File: src/rtl/int_fetch_unit_if.sv
// int_fetch_unit_if: bus bundle between the fetch unit and its environment
//   pc         CPU program counter           (master -> slave)
//   ir1        registered instruction word   (slave -> master)
//   prog_we/prog_addr/prog_data  instruction store write port (master -> slave)
//   mask_we/mask_in              interrupt mask load          (master -> slave)
//   irq        interrupt requests, bit 0 highest priority      (master -> slave)
//   int_ack    one-hot acknowledge of the taken irq            (slave -> master)
//   in_service high while an interrupt handler runs            (slave -> master)
//   ret_pc     saved return address                            (slave -> master)
interface int_fetch_unit_if;
   logic [0:3]  pc;
   logic [0:15] ir1;
   logic        prog_we;
   logic [0:3]  prog_addr;
   logic [0:15] prog_data;
   logic        mask_we;
   logic [3:0]  mask_in;
   logic [3:0]  irq;
   logic [3:0]  int_ack;
   logic        in_service;
   logic [0:3]  ret_pc;
   modport master (output pc, prog_we, prog_addr, prog_data, mask_we, mask_in, irq,
                   input  ir1, int_ack, in_service, ret_pc);
   modport slave  (input  pc, prog_we, prog_addr, prog_data, mask_we, mask_in, irq,
                   output ir1, int_ack, in_service, ret_pc);
endinterface

File: src/rtl/int_fetch_unit.sv
// int_fetch_unit: 16x16 instruction store feeding the CPU ir1 bus, with
// single-level vectored interrupts injected as JMP words at pc boundaries.
//   clk  rising-edge clock
//   rst  asynchronous active-low reset (instruction store is not reset)
//   bus  int_fetch_unit_if.slave: pc, ir1, prog write port, mask load,
//        irq, int_ack, in_service, ret_pc
// Build option: define IRQ_EDGE_EN for edge-triggered, latched requests;
// otherwise requests are level-sensitive.
module int_fetch_unit #(
   parameter logic [3:0]  VEC_BASE  = 4'd12,
   parameter logic [15:0] RETI_WORD = 16'h7000
) (
   input logic clk,
   input logic rst,
   int_fetch_unit_if.slave bus
);
   typedef enum logic [1:0] {RUN, VEC, RET} state_t;
   state_t      state;
   logic [0:15] mem [16];
   logic [0:3]  pc_q;
   logic [3:0]  mask, pending, req, ack_d, vec;
   logic [1:0]  idx;
   logic [0:15] word;
   logic        bnd, take, ret;
   always_ff @(posedge clk)
      if (bus.prog_we) mem[bus.prog_addr] <= bus.prog_data;
   assign word  = mem[bus.pc];
   // a jump to its own address leaves pc unchanged, so self-loops never see a boundary
   assign bnd   = bus.pc != pc_q;
   assign req   = pending & mask;
   assign idx   = req[0] ? 2'd0 : req[1] ? 2'd1 : req[2] ? 2'd2 : 2'd3;
   assign vec   = VEC_BASE + {2'b00, idx};
   assign take  = bnd && !bus.in_service && req != 4'b0;
   assign ret   = bnd && bus.in_service && word == RETI_WORD;
   assign ack_d = take ? 4'b0001 << idx : 4'b0000;
`ifdef IRQ_EDGE_EN
   logic [3:0] irq_q, pend_q;
   // a new edge in the ack cycle wins over the clear
   always_ff @(posedge clk or negedge rst)
      if (!rst) begin
         irq_q  <= '0;
         pend_q <= '0;
      end else begin
         irq_q  <= bus.irq;
         pend_q <= (pend_q & ~ack_d) | (bus.irq & ~irq_q);
      end
   assign pending = pend_q;
`else
   assign pending = bus.irq;
`endif
   always_ff @(posedge clk or negedge rst)
      if (!rst) begin
         state          <= RUN;
         pc_q           <= '0;
         mask           <= '0;
         bus.ir1        <= '0;
         bus.int_ack    <= '0;
         bus.in_service <= 1'b0;
         bus.ret_pc     <= '0;
      end else begin
         pc_q        <= bus.pc;
         bus.int_ack <= ack_d;
         if (bus.mask_we) mask <= bus.mask_in;
         if (take) begin
            bus.ir1        <= {4'hA, 4'h0, vec, 4'h0};
            bus.ret_pc     <= bus.pc;
            bus.in_service <= 1'b1;
            state          <= VEC;
         end else if (ret) begin
            bus.ir1        <= {4'hA, 4'h0, bus.ret_pc, 4'h0};
            bus.in_service <= 1'b0;
            state          <= RET;
         end else if (bnd || state == RUN) begin
            // RUN tracks store writes every clk; VEC/RET hold the injected word until pc moves
            bus.ir1 <= word;
            state   <= RUN;
         end
      end
endmodule

File: src/flat_wrapper.sv
// flat-port wrapper written by rule: the top's interface ports become plain ports
module int_fetch_unit_flat 
#(
   parameter logic [3:0]  VEC_BASE  = 4'd12,
   parameter logic [15:0] RETI_WORD = 16'h7000
)
  (clk, rst, bus_pc, bus_prog_we, bus_prog_addr, bus_prog_data, bus_mask_we, bus_mask_in, bus_irq, bus_ir1, bus_int_ack, bus_in_service, bus_ret_pc);
  int_fetch_unit_if bus_i ();
  input logic clk;
  input logic rst;
  input wire logic [$bits(bus_i.pc)-1:0] bus_pc;
  input wire logic [$bits(bus_i.prog_we)-1:0] bus_prog_we;
  input wire logic [$bits(bus_i.prog_addr)-1:0] bus_prog_addr;
  input wire logic [$bits(bus_i.prog_data)-1:0] bus_prog_data;
  input wire logic [$bits(bus_i.mask_we)-1:0] bus_mask_we;
  input wire logic [$bits(bus_i.mask_in)-1:0] bus_mask_in;
  input wire logic [$bits(bus_i.irq)-1:0] bus_irq;
  output wire logic [$bits(bus_i.ir1)-1:0] bus_ir1;
  output wire logic [$bits(bus_i.int_ack)-1:0] bus_int_ack;
  output wire logic [$bits(bus_i.in_service)-1:0] bus_in_service;
  output wire logic [$bits(bus_i.ret_pc)-1:0] bus_ret_pc;
  assign bus_i.pc = bus_pc;
  assign bus_i.prog_we = bus_prog_we;
  assign bus_i.prog_addr = bus_prog_addr;
  assign bus_i.prog_data = bus_prog_data;
  assign bus_i.mask_we = bus_mask_we;
  assign bus_i.mask_in = bus_mask_in;
  assign bus_i.irq = bus_irq;
  assign bus_ir1 = bus_i.ir1;
  assign bus_int_ack = bus_i.int_ack;
  assign bus_in_service = bus_i.in_service;
  assign bus_ret_pc = bus_i.ret_pc;
  int_fetch_unit #(.VEC_BASE(VEC_BASE), .RETI_WORD(RETI_WORD)) u_core (.clk(clk), .rst(rst), .bus(bus_i));
endmodule
File: config.mk
export PLATFORM = ihp-sg13g2
export DESIGN_NAME = int_fetch_unit_flat
export DESIGN_NICKNAME = d
export VERILOG_FILES = /design/src/rtl/int_fetch_unit_if.sv /design/src/rtl/int_fetch_unit.sv /design/src/flat_wrapper.sv
export SDC_FILE = /design/constraint.sdc
export NUM_CORES = 1
export LEC_CHECK = 0
export ABC_AREA = 1
export BUFFER_PORTS_ARGS = -buffer_cell sg13g2_buf_2
export CAP_MARGIN = 15
export CORE_UTILIZATION = 50
export CTS_BUF_LIST = sg13g2_buf_16
export CTS_CLUSTER_DIAMETER = 120
export DETAILED_ROUTE_END_ITERATION = 12
export PLACE_DENSITY = 0.69
export SLEW_MARGIN = 10
export SYNTH_ARGS = -nofsm -noshare
export SYNTH_HDL_FRONTEND = slang
export SYNTH_SLANG_ARGS = --single-unit
File: constraint.sdc
create_clock -name clk -period 3 [get_ports clk]
set_input_delay 0.6 -clock clk [delete_from_list [all_inputs] [get_ports clk]]
set_output_delay 0.6 -clock clk [all_outputs]
set_load 0.01 [all_outputs]
File: ihp-sg13g2_excerpts/config.mk
# From ihp-sg13g2/config.mk (excerpt)
# The design's config.mk overrides what is set with ?=.
export DONT_USE_CELLS += \
sg13g2_lgcp_1 \
sg13g2_sighold \
sg13g2_slgcp_1 \
sg13g2_dfrbp_2
export CORE_MARGIN ?= 17.5
export PLACE_DENSITY ?= 0.65
export MIN_ROUTING_LAYER    ?= Metal2
export MAX_ROUTING_LAYER    ?= Metal5
File: ihp-sg13g2_excerpts/tech.lef
# From ihp-sg13g2/lef/sg13g2_tech.lef (excerpt)
LAYER Metal2
  TYPE ROUTING ;
  DIRECTION VERTICAL ;
  PITCH 0.48 ;
  WIDTH 0.20 ;
END Metal2
LAYER Metal3
  TYPE ROUTING ;
  DIRECTION HORIZONTAL ;
  PITCH 0.42 ;
  WIDTH 0.20 ;
END Metal3
LAYER Metal4
  TYPE ROUTING ;
  DIRECTION VERTICAL ;
  PITCH 0.48 ;
  WIDTH 0.20 ;
END Metal4
LAYER Metal5
  TYPE ROUTING ;
  DIRECTION HORIZONTAL ;
  PITCH 0.42 ;
  WIDTH 0.20 ;
END Metal5
# From ihp-sg13g2/lef/sg13g2_stdcell.lef (excerpt)
SITE CoreSite
  CLASS CORE ;
  SIZE 0.48 BY 3.78 ;
END CoreSite
File: ihp-sg13g2_excerpts/setRC.tcl
# From ihp-sg13g2/setRC.tcl (excerpt)
# Resistance in kohm and capacitance in pF, per um of wire. Final timing uses extracted values instead.
set_layer_rc -layer Metal2 -resistance 2.53519E-03 -capacitance 1.69121E-04
set_layer_rc -layer Metal3 -resistance 1.54329E-03 -capacitance 1.82832E-04
set_layer_rc -layer Metal4 -resistance 6.31424E-04 -capacitance 1.66454E-04
set_layer_rc -layer Metal5 -resistance 6.84051E-04 -capacitance 8.57431E-05
set_wire_rc -signal -resistance 2.07259E-03 -capacitance 1.73072E-04
set_wire_rc -clock -resistance 2.48603E-03 -capacitance 1.44812E-04
File: ihp-sg13g2_excerpts/cells.lib
/* Excerpt of the cell library that the flow read, with its values unchanged. It holds, for a
   selection of cell families, the type with the most instances after synthesis of the first run.
   Some cells of the worst setup path after layout of the first run are included. Some of that
   path's arcs have their delay table, in full. Where several tables fit an arc's edges, the slowest
   sets its delay; tables that set no delay on this path are left out. Everything else is left out.
   */
/* ihp-sg13g2/lib/sg13g2_stdcell_typ_1p20V_25C.lib */
library (sg13g2_stdcell_typ_1p20V_25C) {
  delay_model : table_lookup;
  capacitive_load_unit (1,pf);
  leakage_power_unit : "1pW";
  time_unit : "1ns";
  voltage_unit : "1V";
  nom_temperature : 25;
  nom_voltage : 1.2;
  operating_conditions (sg13g2_stdcell_typ_1p20V_25C) {
    process : 1;
    temperature : 25;
    voltage : 1.2;
  }
  lu_table_template (TIMING_DELAY_7x7ds1) {
    variable_1 : input_net_transition;
    variable_2 : total_output_net_capacitance;
  }
  cell (sg13g2_a21oi_2) {
    area : 14.5152;
    pin (Y) {
      direction : "output";
      function : "!((A1*A2)+B1)";
      timing () {
        related_pin : "B1";
        timing_sense : negative_unate;
        timing_type : combinational;
        when : "(A1 * !A2)";
        cell_rise (TIMING_DELAY_7x7ds1) {
          index_1 ("0.0186, 0.0966, 0.174, 0.3294, 0.6408, 1.263, 2.5074");
          index_2 ("0.001, 0.0468, 0.078, 0.1296, 0.216, 0.36, 0.6");
          values ( \
            "0.0401992, 0.177198, 0.267732, 0.416975, 0.666553, 1.08196, 1.77466", \
            "0.0660543, 0.212434, 0.303201, 0.452871, 0.702881, 1.11871, 1.81278", \
            "0.0811689, 0.246335, 0.338157, 0.487712, 0.737717, 1.15453, 1.84717", \
            "0.101726, 0.305888, 0.406276, 0.560024, 0.810386, 1.22611, 1.91903", \
            "0.129708, 0.396979, 0.519972, 0.694218, 0.957056, 1.37613, 2.06865", \
            "0.166471, 0.522301, 0.680492, 0.899651, 1.20706, 1.66057, 2.36242", \
            "0.214104, 0.6855, 0.900527, 1.18816, 1.58371, 2.13, 2.91472" \
          );
        }
      }
    }
    pin (A1) {
      direction : "input";
      capacitance : 0.00581304;
    }
    pin (A2) {
      direction : "input";
      capacitance : 0.00608028;
    }
    pin (B1) {
      direction : "input";
      capacitance : 0.00564011;
    }
  }
  cell (sg13g2_buf_1) {
    area : 7.2576;
    pin (X) {
      direction : "output";
      function : "A";
      timing () {
        related_pin : "A";
        timing_sense : positive_unate;
        timing_type : combinational;
        cell_fall (TIMING_DELAY_7x7ds1) {
          index_1 ("0.0186, 0.0966, 0.174, 0.3294, 0.6408, 1.263, 2.5074");
          index_2 ("0.001, 0.0234, 0.039, 0.0648, 0.108, 0.18, 0.3");
          values ( \
            "0.0526983, 0.107891, 0.142774, 0.200168, 0.296146, 0.455843, 0.722237", \
            "0.0854813, 0.142136, 0.177085, 0.234525, 0.330515, 0.491617, 0.756459", \
            "0.105421, 0.163464, 0.198522, 0.256115, 0.352066, 0.511884, 0.778005", \
            "0.132725, 0.194589, 0.229552, 0.287209, 0.383192, 0.54323, 0.809102", \
            "0.16867, 0.237272, 0.27227, 0.32979, 0.425438, 0.585066, 0.851331", \
            "0.212305, 0.292907, 0.329177, 0.387075, 0.482603, 0.641712, 0.908017", \
            "0.262584, 0.362418, 0.402889, 0.463657, 0.559591, 0.719389, 0.985341" \
          );
        }
      }
    }
    pin (A) {
      direction : "input";
      capacitance : 0.00226339;
    }
  }
  cell (sg13g2_dfrbpq_1) {
    area : 48.9888;
    cell_leakage_power : 510.516;
    pin (Q) {
      direction : "output";
      function : "IQ";
    }
    pin (CLK) {
      direction : "input";
      capacitance : 0.00276968;
    }
    pin (D) {
      direction : "input";
      capacitance : 0.00141962;
    }
    pin (RESET_B) {
      direction : "input";
      capacitance : 0.00508666;
    }
    ff (IQ,IQN) {
      clear : "RESET_B'";
      clocked_on : "CLK";
      next_state : "D";
    }
  }
  cell (sg13g2_nand2_1) {
    area : 7.2576;
    cell_leakage_power : 81.2456;
    pin (Y) {
      direction : "output";
      function : "!(A*B)";
    }
    pin (A) {
      direction : "input";
      capacitance : 0.00288593;
    }
    pin (B) {
      direction : "input";
      capacitance : 0.00297812;
    }
  }
  cell (sg13g2_nand2_2) {
    area : 10.8864;
    pin (Y) {
      direction : "output";
      function : "!(A*B)";
      timing () {
        related_pin : "A";
        timing_sense : negative_unate;
        timing_type : combinational;
        cell_fall (TIMING_DELAY_7x7ds1) {
          index_1 ("0.0186, 0.0966, 0.174, 0.3294, 0.6408, 1.263, 2.5074");
          index_2 ("0.001, 0.0468, 0.078, 0.1296, 0.216, 0.36, 0.6");
          values ( \
            "0.027759, 0.128487, 0.194985, 0.3049, 0.488909, 0.795165, 1.30555", \
            "0.0486642, 0.169885, 0.237191, 0.347275, 0.531201, 0.837848, 1.34838", \
            "0.0604594, 0.205843, 0.277278, 0.388975, 0.572965, 0.879277, 1.39052", \
            "0.0763355, 0.262417, 0.345925, 0.467489, 0.655471, 0.962134, 1.4726", \
            "0.099341, 0.346731, 0.452737, 0.598365, 0.809961, 1.12933, 1.64114", \
            "0.131764, 0.467953, 0.607116, 0.796369, 1.05556, 1.42464, 1.97195", \
            "0.178595, 0.631576, 0.82412, 1.07624, 1.41814, 1.88283, 2.53313" \
          );
        }
      }
    }
    pin (A) {
      direction : "input";
      capacitance : 0.00559162;
    }
    pin (B) {
      direction : "input";
      capacitance : 0.00571313;
    }
  }
  cell (sg13g2_o21ai_1) {
    area : 9.072;
    cell_leakage_power : 126.64;
    pin (Y) {
      direction : "output";
      function : "!((A1+A2)*B1)";
    }
    pin (A1) {
      direction : "input";
      capacitance : 0.00337155;
    }
    pin (A2) {
      direction : "input";
      capacitance : 0.0033406;
    }
    pin (B1) {
      direction : "input";
      capacitance : 0.00320963;
    }
  }
}
-- The excerpt's cells in the synthesized netlist of the first run
- instances and area (library cell ; count ; area of all instances (um^2)):
    nand2_1 ; 454 ; 3295.0
    dfrbpq_1 ; 291 ; 14255.7
    o21ai_1 ; 282 ; 2558.3
    buf_1 ; 75 ; 544.3
    a21oi_2 ; 2 ; 29.0
    nand2_2 ; 2 ; 21.8
    types not in the excerpt (24) ; 534 ; 4996.7
    all cells ; 1640 ; 25700.9

-- Cell delays on the worst setup path of the routed design of the first run
Loads are pin plus wire capacitance. Wire resistance can move a delay away from a plain table lookup.
- path type: input to register
- arrival at the input port: 0.6000 ns
- arcs (library cell ; pins ; edges ; wire delay to the input (ns) ; input slew (ns) ; fanout ; load capacitance (pF) ; arc delay (ns) ; output arrival (ns)):
    buf_2 ; A to X ; fall to fall ; 0.0000 ; 0.0001 ; 7 ; 0.0747 ; 0.1440 ; 0.7441
    buf_1 ; A to X ; fall to fall ; 0.0015 ; 0.1224 ; 6 ; 0.0304 ; 0.1647 ; 0.9103
    buf_1 ; A to X ; fall to fall ; 0.0005 ; 0.1005 ; 8 ; 0.0351 ; 0.1691 ; 1.0799
    buf_1 ; A to X ; fall to fall ; 0.0006 ; 0.1144 ; 8 ; 0.0334 ; 0.1694 ; 1.2499
    nand2_1 ; A to Y ; fall to rise ; 0.0002 ; 0.1094 ; 1 ; 0.0058 ; 0.0648 ; 1.3148
    nand3_1 ; B to Y ; rise to fall ; 0.0001 ; 0.0495 ; 1 ; 0.0049 ; 0.0880 ; 1.4029
    nand3_1 ; A to Y ; fall to rise ; 0.0000 ; 0.0740 ; 1 ; 0.0047 ; 0.0552 ; 1.4582
    nand3_1 ; B to Y ; rise to fall ; 0.0000 ; 0.0688 ; 1 ; 0.0049 ; 0.0946 ; 1.5528
    nand2_1 ; A to Y ; fall to rise ; 0.0000 ; 0.0778 ; 2 ; 0.0370 ; 0.1572 ; 1.7100
    nand2_1 ; B to Y ; rise to fall ; 0.0016 ; 0.1615 ; 1 ; 0.0039 ; 0.0871 ; 1.7987
    nor2_1 ; B to Y ; fall to rise ; 0.0000 ; 0.0501 ; 1 ; 0.0038 ; 0.0616 ; 1.8603
    nand2_1 ; B to Y ; rise to fall ; 0.0000 ; 0.0539 ; 1 ; 0.0166 ; 0.1146 ; 1.9749
    nor2b_2 ; A to Y ; fall to rise ; 0.0003 ; 0.1068 ; 5 ; 0.0222 ; 0.1240 ; 2.0992
    nand2_2 ; A to Y ; rise to fall ; 0.0002 ; 0.1166 ; 4 ; 0.0222 ; 0.1106 ; 2.2101
    nand2_2 ; A to Y ; fall to rise ; 0.0001 ; 0.0976 ; 2 ; 0.0126 ; 0.0620 ; 2.2721
    nor2b_2 ; A to Y ; rise to fall ; 0.0001 ; 0.0555 ; 1 ; 0.0073 ; 0.0386 ; 2.3108
    a21oi_2 ; B1 to Y ; fall to rise ; 0.0001 ; 0.0308 ; 1 ; 0.0018 ; 0.0467 ; 2.3576
- data arrival time: 2.3576 ns
- data required time: 3.1402 ns
- setup slack: 0.7826 ns

==> results.toml, run 1 <==
[critical_path]
cp_num_cells = 17
slowest_delay_ns = 0.17
worstPathCellList = "buf_2, buf_1, buf_1, buf_1, nand2_1, nand3_1, nand3_1, nand3_1, nand2_1, nand2_1, nor2_1, nand2_1, nor2b_2, nand2_2, nand2_2, nor2b_2, a21oi_2"
cp_top_family = "simple AND/OR/NAND/NOR gates"
critPathBufInv = 4
cp_data_arrival_time_ns = 2.36
cp.required_ns = 3.14
cp-end-kind = "flip-flop"
crit_fanout = 8
startpoint_type = "primary input"
critPathKind = "in2reg"
slowest_stage = "buf_1"
path_common_cell = "nand2_1"
reg2reg_depth = 10

[layout]
multi_input_area_sq_um = 9300
final_cells = 2068
area_growth_pct = 17.6
drive_above_1_share_pct = 6.24
n_antenna_cell = 0
fillCellCount = 2683
ff_latch_area_sq_um = 14300
finalInstanceArea_sq_um = 30200
nets = 2102

[die]
die_h_microns = 262
num_io_pins = 61
rows = 59
die_w_microns = 262
nWellTaps = 0
coreArea_sq_um = 50400
die_area_sq_um = 68500
start_util_pct = 51.0

[timing]
hold_viol_final = 0
fin_crit_sh_pct = 73.9
rsz0062_at_grt = "false"
worst_slew_pin_slew_ns = 0.886
drv_slew = 0
max_freq_mhz = 451
setup_viol_count_final = 0
timing.final.ws_setup_ns = 0.783
fanout_violations = 0
final.setup.tns_ns = 0
layout_min_cycle_time_ns = 2.22
slew-limit-headroom_pct = 64.7
holdWs_ns = 0.286
skew_ns = 0.00462

[grt]
grt-ovfl-total = 0
grt_use_total_pct = 9.69
antenna_found_initial = 0
grt_pass1_vias = 11800
grt_start_max_net_pins = 9
grt_pass1_wl_microns = 78900

[placed_design]
place_ws_ns = 0.571
place_inst = 2018
portBuffers = 60
routabilityCongestion = 0.479
hpwl_microns = 38700
dpl_cell_area_sq_um = 28000

[detailed_routing]
viasPerCell = 5.71
num_vias = 11800
antenna_left = 0
wirelength_microns = 50900
drt_iter0_drc = 596
first_pass_iters = 4
wl_per_cell_microns = 24.6
drc = 0

[power]
p_int_mw = 9.15
seqPwrFrac_pct = 58.1
ir_drop_mv = 6.82
power_frac_comb_pct = 9.8
swShare_pct = 18.6
clock_power_share_pct = 32.0
power.leakage_nw = 1430
power.switching_mw = 2.09
p_per_area_nw_per_um2 = 372

[status]
status = "complete, no violations"

[clock_network]
cts_buffers = 46
clock_sinks = 291
clockBufferDepth = 3
cts_resized = 0
cts_setup_buffers = 0
clock-root-buffer = "buf_16"
htreeDepth = 3
ctsHoldBuffers = 0
path_clk_slew_ns = 0.03
cts_tree = "built"
clkLatencyLatePin_ns = 0.26

[synthesis]
ys_types = 30
synth_compound_area_share_pct = 13.1
synth-simple-area-share_pct = 22.5
ys_ff_latch = 291
synth.avg_cell_area_sq_um = 15.7
synthesis.area_sq_um = 25700
syn_inst = 1640
synth-warning-count = 1
seq_area_frac_synth_pct = 55.5
synthMuxAreaShare_pct = 0.282
synth_comb_area_leader = "simple AND/OR/NAND/NOR gates"
synth_xor_area_share_pct = 0.226

[hold_path]
hold-path-cell-count = 2
hp-class = "reg2reg"

[run]
maxCapViolCount = 0
[flip-flops by register name, indices dropped and copies added, names as in the netlist]
| signal | count |
|---|---|
| u_core.bus.in_service | 1 |
| u_core.bus.ir1 | 16 |
| u_core.bus.int_ack | 4 |
| u_core.state | 2 |
| u_core.bus.ret_pc | 4 |
| u_core.mask | 4 |
| u_core.pc_q | 4 |
| u_core.mem | 256 |
[synth_stat cells]
cell type / number / area [sq um]
nor2_1: 60 / 435
inv_2: 3 / 21.8
nand2_1: 454 / 3290
a22oi_1: 3 / 32.5
nand3_1: 144 / 1310
nor3_2: 1 / 16.3
buf_1: 75 / 544
and4_1: 1 / 14.5
a21oi_1: 83 / 753
nor2_2: 1 / 10.9
tiehi: 1 / 7.26
xnor2_1: 4 / 58.1
mux2_1: 4 / 72.6
and3_1: 1 / 12.7
nor2b_1: 10 / 90.7
buf_4: 9 / 131
a21oi_2: 2 / 29.0
buf_16: 5 / 227
nand2_2: 2 / 21.8
nand2b_1: 44 / 399
inv_1: 107 / 582
nand3b_1: 10 / 127
nor3_1: 4 / 36.3
buf_2: 15 / 136
inv_8: 1 / 18.1
o21ai_1: 282 / 2560
nor2b_2: 2 / 25.4
inv_4: 1 / 10.9
dfrbpq_1: 291 / 14300
buf_8: 20 / 472
[cell families after synthesis]
family                    Yosys count
and+or+nand+nor                   734
AOI/OAI and AO/OA                 370
DFF                               291
buffers and inverters             236
xor gates and xnor gates            4
muxes                               4
other                               1
[worst min-delay path, cell delays in order (launching register included)]
cell and delay [ns]:
dfrbpq_1 0.17, nand2_1 0.04, o21ai_1 0.04
[power groups by stage]
| stage | clock [mW] | sequential, mW | combinational, mW |
|---|---|---|---|
| after floorplan | 0 | 6.50 | 0.811 |
| after detailed placement | 0 | 6.57 | 1.09 |
| after global placement | 0 | 6.56 | 1.05 |
| final | 3.60 | 6.54 | 1.11 |
| after CTS | 3.62 | 6.54 | 1.10 |
| after global routing | 3.76 | 6.59 | 1.26 |
[per-stage QoR]
stage               utilization, %  total power, mW
CTS                           60.0             11.3
detailed placement            55.5             7.66
global route                  60.0             11.6
finish                        60.0             11.2
global placement              55.5             7.61
floorplan                        -             7.31
[metal layers]
metal,vias up,wire length [microns],track usage [%]
Metal1,6165,-,-
Metal2,5431,25200,22.1
Metal3,203,24500,17.1
Metal4,0,1110,0
Metal5,-,0,0
[layout make-up]
class | count | area share [%]
clock buffer | 50 | 7.50
inverter | 112 | 2.09
multi-input combinational | 1112 | 30.8
sequential | 291 | 47.2
tie | 256 | 6.15
timing repair buffer | 247 | 6.34
[cells in the final DEF, fill, tap and decap left out, types with 60 or more instances in the layout]
master    netlist  layout
buf_1          75     181
inv_1         107     107
o21ai_1       282     282
tiehi           1     256
buf_2          15      65
dfrbpq_1      291     291
nand2_1       454     454
nor2_1         60      60
a21oi_1        83      83
nand3_1       144     144
[path summary, 6_finish.rpt]
kind                                                        to                          from  slack [ns]
worst max-delay path             u_core.bus.ir1[0]$_DFFE_PN0P_                     bus_pc[2]        0.78
worst max register to register   u_core.bus.ir1[0]$_DFFE_PN0P_    u_core.mask[1]$_DFFE_PN0P_        1.46
min in group asynchronous           u_core.mask[0]$_DFFE_PN0P_                           rst        0.58
worst min register to register    u_core.mem[10][12]$_DFFE_PP_  u_core.mem[10][12]$_DFFE_PP_        0.29
max in group asynchronous       u_core.bus.ir1[15]$_DFFE_PN0P_                           rst        1.88
worst min-delay path              u_core.mem[10][12]$_DFFE_PP_  u_core.mem[10][12]$_DFFE_PP_        0.29
No activity file was read; power rests on OpenSTA's default activity.
==> inputs of run 2 (changes only) <==
--- a/config.mk
+++ b/config.mk
@@ -5,14 +5,14 @@
 export SDC_FILE = /design/constraint.sdc
 export NUM_CORES = 1
 export LEC_CHECK = 0
-export ABC_AREA = 1
+export ABC_AREA = 0
 export BUFFER_PORTS_ARGS = -buffer_cell sg13g2_buf_2
 export CAP_MARGIN = 15
 export CORE_UTILIZATION = 50
 export CTS_BUF_LIST = sg13g2_buf_16
 export CTS_CLUSTER_DIAMETER = 120
 export DETAILED_ROUTE_END_ITERATION = 12
-export PLACE_DENSITY = 0.69
+export PLACE_DENSITY = 0.7
 export SLEW_MARGIN = 10
 export SYNTH_ARGS = -nofsm -noshare
 export SYNTH_HDL_FRONTEND = slang
==> constraint.sdc (replaced) <==
create_clock -name clk -period 2.1 [get_ports clk]
set_input_delay 0.42 -clock clk [delete_from_list [all_inputs] [get_ports clk]]
set_output_delay 0.42 -clock clk [all_outputs]
set_load 0.01 [all_outputs]
==> results.toml, run 2 <==
[timing]
setup_viol_count_final = 0
rsz0062_at_grt = "false"
slew-limit-headroom_pct = 83.6
skew_ns = 0.00544
final.setup.tns_ns = 0
fin_crit_sh_pct = 86.5
max_freq_mhz = 551
layout_min_cycle_time_ns = 1.82
drv_slew = 0
fanout_violations = 0
holdWs_ns = 0.285
timing.final.ws_setup_ns = 0.284
hold_viol_final = 0
worst_slew_pin_slew_ns = 0.411

[die]
die_area_sq_um = 64900
start_util_pct = 51.1
coreArea_sq_um = 47300
die_h_microns = 255
num_io_pins = 61
rows = 57
nWellTaps = 0
die_w_microns = 255

[hold_path]
hp-start = "u_core.state[0]$_DFFE_PN0P_"
hold-path-cell-count = 2
holdPathEnd = "u_core.state[0]$_DFFE_PN0P_"
hp-class = "reg2reg"

[run]
maxCapViolCount = 0

[synthesis]
yosysTopAreaCell = "dfrbpq_1"
synthesis.area_sq_um = 24100
yosys-top-cells-area = "dfrbpq_1, mux2_1, mux4_1"
ys.flop_type = "dfrbpq_1"
yosysMostFrequentCell = "dfrbpq_1"
synth.avg_cell_area_sq_um = 27.5
synth_top_area_share_pct = 59.0
synth_commonest_cells = "dfrbpq_1, mux2_1, buf_1"
synth-warning-count = 1
seq_area_frac_synth_pct = 59.0
ys_types = 32
ys_ff_latch = 291
syn_inst = 877

[grt]
grt_start_max_net_pins = 9
grt_pass1_vias = 8434
grt-ovfl-total = 0
antenna_found_initial = 0
grt_pass1_wl_microns = 64200
grt_use_total_pct = 8.72

[detailed_routing]
num_vias = 7762
drt_iter0_drc = 282
wirelength_microns = 43200
viasPerCell = 6.08
metal2Wirelength_microns = 22100
drc = 0
antenna_left = 0
route.metal4.wl_microns = 564
wl_per_cell_microns = 33.8
first_pass_iters = 4
wl_metal3_microns = 20500

[critical_path]
r2r_end = "u_core.bus.ir1[10]$_DFFE_PN0P_"
crit_fanout = 8
r2r_slack_ns = 0.63
rr_startpoint = "u_core.mem[5][0]$_DFFE_PP_"
cp.required_ns = 2.23
reg2reg_depth = 7
critPathKind = "in2reg"
startpoint_type = "primary input"
cp_data_arrival_time_ns = 1.95
cp-end-kind = "flip-flop"

[placed_design]
routabilityCongestion = 0.459
place_inst = 1227
hpwl_microns = 31700
dpl_cell_area_sq_um = 26700
place_ws_ns = 0.0381
portBuffers = 60

[status]
status = "complete, no violations"

[layout]
fillCellCount = 2196
reg.largest.list = "u_core.mem: 256 flops, u_core.bus.ir1: 16 flops"
layout_common_cells = "dfrbpq_1, mux2_1, tiehi, buf_1, buf_2"
final_cells = 1277
finalInstanceArea_sq_um = 28900
drive_above_1_share_pct = 11.3
n_antenna_cell = 0
fin_util_pct = 61.2
largest_register_ffs = 256
top_register = "u_core.mem"
area_growth_pct = 19.8
layout_commonest_cell = "dfrbpq_1"
nets = 1311

[clock_network]
clockBufferDepth = 3
clock-root-buffer = "buf_16"
ctsHoldBuffers = 0
cts_buffers = 46
cts_tree = "built"
clkLatencyLatePin_ns = 0.26
cts_resized = 0
cts_setup_buffers = 0
path_clk_slew_ns = 0.02
clock_sinks = 291
htreeDepth = 3

[power]
p_per_area_nw_per_um2 = 565
swShare_pct = 16.8
power.leakage_nw = 1360
ir_drop_mv = 4.33
clock_power_share_pct = 31.4
power_frac_comb_pct = 10.2
p_int_mw = 13.6
power.switching_mw = 2.75
seqPwrFrac_pct = 58.4
total_power_mw = 16.4
run 2: cell count changes in the layout (fill, tap and decap cells not counted), moves of 11 or more:
cell,before,now
a21oi_1,83,6
a22oi_1,3,36
buf_1,181,105
buf_2,65,76
buf_8,0,11
inv_1,107,9
mux2_1,4,271
mux4_1,0,64
nand2_1,454,27
nand2b_1,44,4
nand3_1,144,2
nor2_1,60,16
o21ai_1,282,8
run 2: cell type report:
class,instances,area (sq um),share of cell area (%)
inverters,9,49.0,0.169
flip-flops and latches,291,14300,49.3
multi-input cells,478,8780,30.3
repair buffers,193,1730,5.96
clock buffers,50,2270,7.84
tie cells,256,1860,6.42
run 2: cell families after synthesis:
family | Yosys count | share of synthesized area (%)
AOI/OAI and AO/OA | 57 | 2.55
xor gates and xnor gates | 4 | 0.240
DFF | 291 | 59.0
other | 1 | 0.0301
and+or+nand+nor | 82 | 3.09
buffers and inverters | 107 | 4.58
muxes | 335 | 30.5
run 2: worst max path at each step:
stage / start / endpoint / slack [ns]
after detailed placement: bus_pc[2] / u_core.bus.ir1[9]$_DFFE_PN0P_ / 0.04
after global routing: bus_pc[2] / u_core.bus.ir1[9]$_DFFE_PN0P_ / 0.18
final: bus_pc[2] / u_core.bus.ir1[10]$_DFFE_PN0P_ / 0.28
after global placement: bus_pc[0] / u_core.bus.ir1[11]$_DFFE_PN0P_ / 0.02
after CTS: bus_pc[2] / u_core.bus.ir1[10]$_DFFE_PN0P_ / 0.31
after floorplan: bus_pc[0] / u_core.state[1]$_DFFE_PN0P_ / 0.42
run 2: power by group through the flow:
stage | combinational, mW | sequential, mW | clock (mW)
2_1_floorplan | 1.27 | 9.44 | 0
3_3_place_gp | 1.63 | 9.59 | 0
3_5_place_dp | 1.65 | 9.61 | 0
4_1_cts | 1.67 | 9.56 | 5.16
5_1_grt | 1.81 | 9.65 | 5.35
6_report | 1.67 | 9.55 | 5.14
run 2: worst max-delay path, stage by stage:
cell      delay (ns)
buf_2           0.08
buf_8           0.10
buf_1           0.16
mux4_1          0.26
mux2_1          0.14
or3_1           0.15
a221oi_1        0.22
nand4_1         0.17
buf_1           0.14
o21ai_1         0.10
run 2: per-layer routing:
metal	part of all wire, %	up-vias	track usage [%]
Metal4	1.3	0	0
Metal5	0	-	0
Metal1	-	4048	-
Metal3	47	84	14.9
Metal2	51	3630	20.5
==> inputs of run 3 (changes only) <==
==> constraint.sdc (replaced) <==
create_clock -name clk -period 2.1 [get_ports clk]
set_input_delay 0 -clock clk [delete_from_list [all_inputs] [get_ports clk]]
set_output_delay 0 -clock clk [all_outputs]
set_load 0.01 [all_outputs]
==> results.toml, run 3 (synthesized netlist as in run 2, its figures left out) <==
[grt]
grt_pass1_vias = 8556
antenna_found_initial = 0
grt_use_total_pct = 8.94
grt-ovfl-total = 0
grt_pass1_wl_microns = 65800
grt_start_max_net_pins = 9

[timing]
fin_crit_sh_pct = 80.1
hold_viol_final = 0
rsz0062_at_grt = "false"
skew_ns = 0.00690
setup_viol_count_final = 0
final.setup.tns_ns = 0
worst_slew_pin_slew_ns = 0.655
drv_slew = 0
layout_min_cycle_time_ns = 1.68
max_freq_mhz = 594
slew-limit-headroom_pct = 73.9
fanout_violations = 0

[critical_path]
r2r_slack_ns = 0.54
crit_fanout = 8
cp_data_arrival_time_ns = 1.81
cp-end-kind = "flip-flop"
reg2reg_depth = 6
r2r_end = "u_core.bus.ir1[10]$_DFFE_PN0P_"
critPathKind = "in2reg"
cp.required_ns = 2.22
startpoint_type = "primary input"
rr_startpoint = "u_core.mem[7][1]$_DFFE_PP_"

[die]
coreArea_sq_um = 47300
die_h_microns = 255
nWellTaps = 0
num_io_pins = 61
rows = 57
die_w_microns = 255
die_area_sq_um = 64900
start_util_pct = 51.1

[layout]
top_register = "u_core.mem"
n_antenna_cell = 0
area_growth_pct = 20.7
multi_input_area_sq_um = 8780
largest_register_ffs = 256
drive_above_1_share_pct = 11.3
fillCellCount = 2146
layout_common_cells = "dfrbpq_1, mux2_1, tiehi, buf_1, buf_2"
final_cells = 1287
reg.largest.list = "u_core.mem: 256 flops, u_core.bus.ir1: 16 flops"
ff_latch_area_sq_um = 14300
layout_commonest_cell = "dfrbpq_1"
nets = 1321

[clock_network]
clock-root-buffer = "buf_16"
cts_resized = 0
ctsHoldBuffers = 25
clkLatencyLatePin_ns = 0.26
clockBufferDepth = 3
htreeDepth = 3
path_clk_slew_ns = 0.02
cts_buffers = 46
cts_setup_buffers = 0
cts_tree = "built"
clock_sinks = 291

[placed_design]
hpwl_microns = 32300
routabilityCongestion = 0.459
place_inst = 1212
portBuffers = 60

[detailed_routing]
num_vias = 7685
metal2Wirelength_microns = 23300
wl_metal3_microns = 20400
drt_iter0_drc = 330
first_pass_iters = 4
viasPerCell = 5.97
wl_per_cell_microns = 34.2
wirelength_microns = 44000
drc = 0
route.metal4.wl_microns = 343
antenna_left = 0

[power]
ir_drop_mv = 8.56
total_power_mw = 16.4
p_per_area_nw_per_um2 = 562
power.leakage_nw = 1370

[hold_path]
holdPathEnd = "u_core.mem[3][2]$_DFFE_PP_"
hp-start = "bus_prog_addr[2]"
hold-path-cell-count = 3
hp-class = "in2reg"

[status]
status = "complete, no violations"

[run]
maxCapViolCount = 0
[run 3: changes by cell type in the layout (fill, tap and decap cells not counted), sizes merged]
cell         before  now
buf             243  228
dlygate4sd3       0   25
[run 3: cell type report]
| cell class | instances | area share (%) |
|---|---|---|
| Clock buffer | 50 | 7.78 |
| Multi-Input combinational cell | 478 | 30.1 |
| Timing Repair Buffer | 203 | 6.64 |
| Sequential cell | 291 | 48.9 |
| Inverter | 9 | 0.168 |
| Tie cell | 256 | 6.38 |
[run 3: report_power, final]
part / internal, mW / total, mW / switching (mW)
Clock: 3.46 / 5.13 / 1.67
Combinational: 1.05 / 1.68 / 0.631
Sequential: 9.10 / 9.56 / 0.458
[run 3: worst max-delay path: stages]
cell and delay, ns:
buf_2 0.13, buf_4 0.17, buf_1 0.18, buf_1 0.24, mux4_1 0.21, a22oi_1 0.08
nand2_1 0.14, and4_1 0.21, nand4_1 0.28, o21ai_1 0.15
[run 3: metrics by stage]
step	area [sq um]	setup slack (ns)	util, %	hold WS (ns)
floorplan	26000	0.839	-	0.0322
CTS	29100	0.465	61.7	0.0342
finish	29100	0.418	61.7	0.0687
global placement	26500	0.246	56.0	0.184
global route	29100	0.370	61.7	0.0513
detailed placement	26500	0.201	56.0	0.189
[run 3: worst max-delay path by stage]
stage	start	end	slack, ns	cells past startpoint
finish	bus_pc[2]	u_core.bus.ir1[10]$_DFFE_PN0P_	0.42	10
global route	bus_pc[2]	u_core.bus.ir1[11]$_DFFE_PN0P_	0.37	10
detailed placement	bus_pc[2]	u_core.bus.ir1[10]$_DFFE_PN0P_	0.20	10
floorplan	bus_pc[0]	u_core.state[1]$_DFFE_PN0P_	0.84	10
global placement	bus_pc[2]	u_core.bus.ir1[10]$_DFFE_PN0P_	0.25	10
CTS	bus_pc[2]	u_core.bus.ir1[10]$_DFFE_PN0P_	0.46	10
[run 3: metal layers]
layer	global-route usage [%]	vias up	part of all wire, %
Metal2	21.5	3551	53
Metal1	-	4074	-
Metal5	0	-	0
Metal3	14.9	60	46
Metal4	0	0	0.78
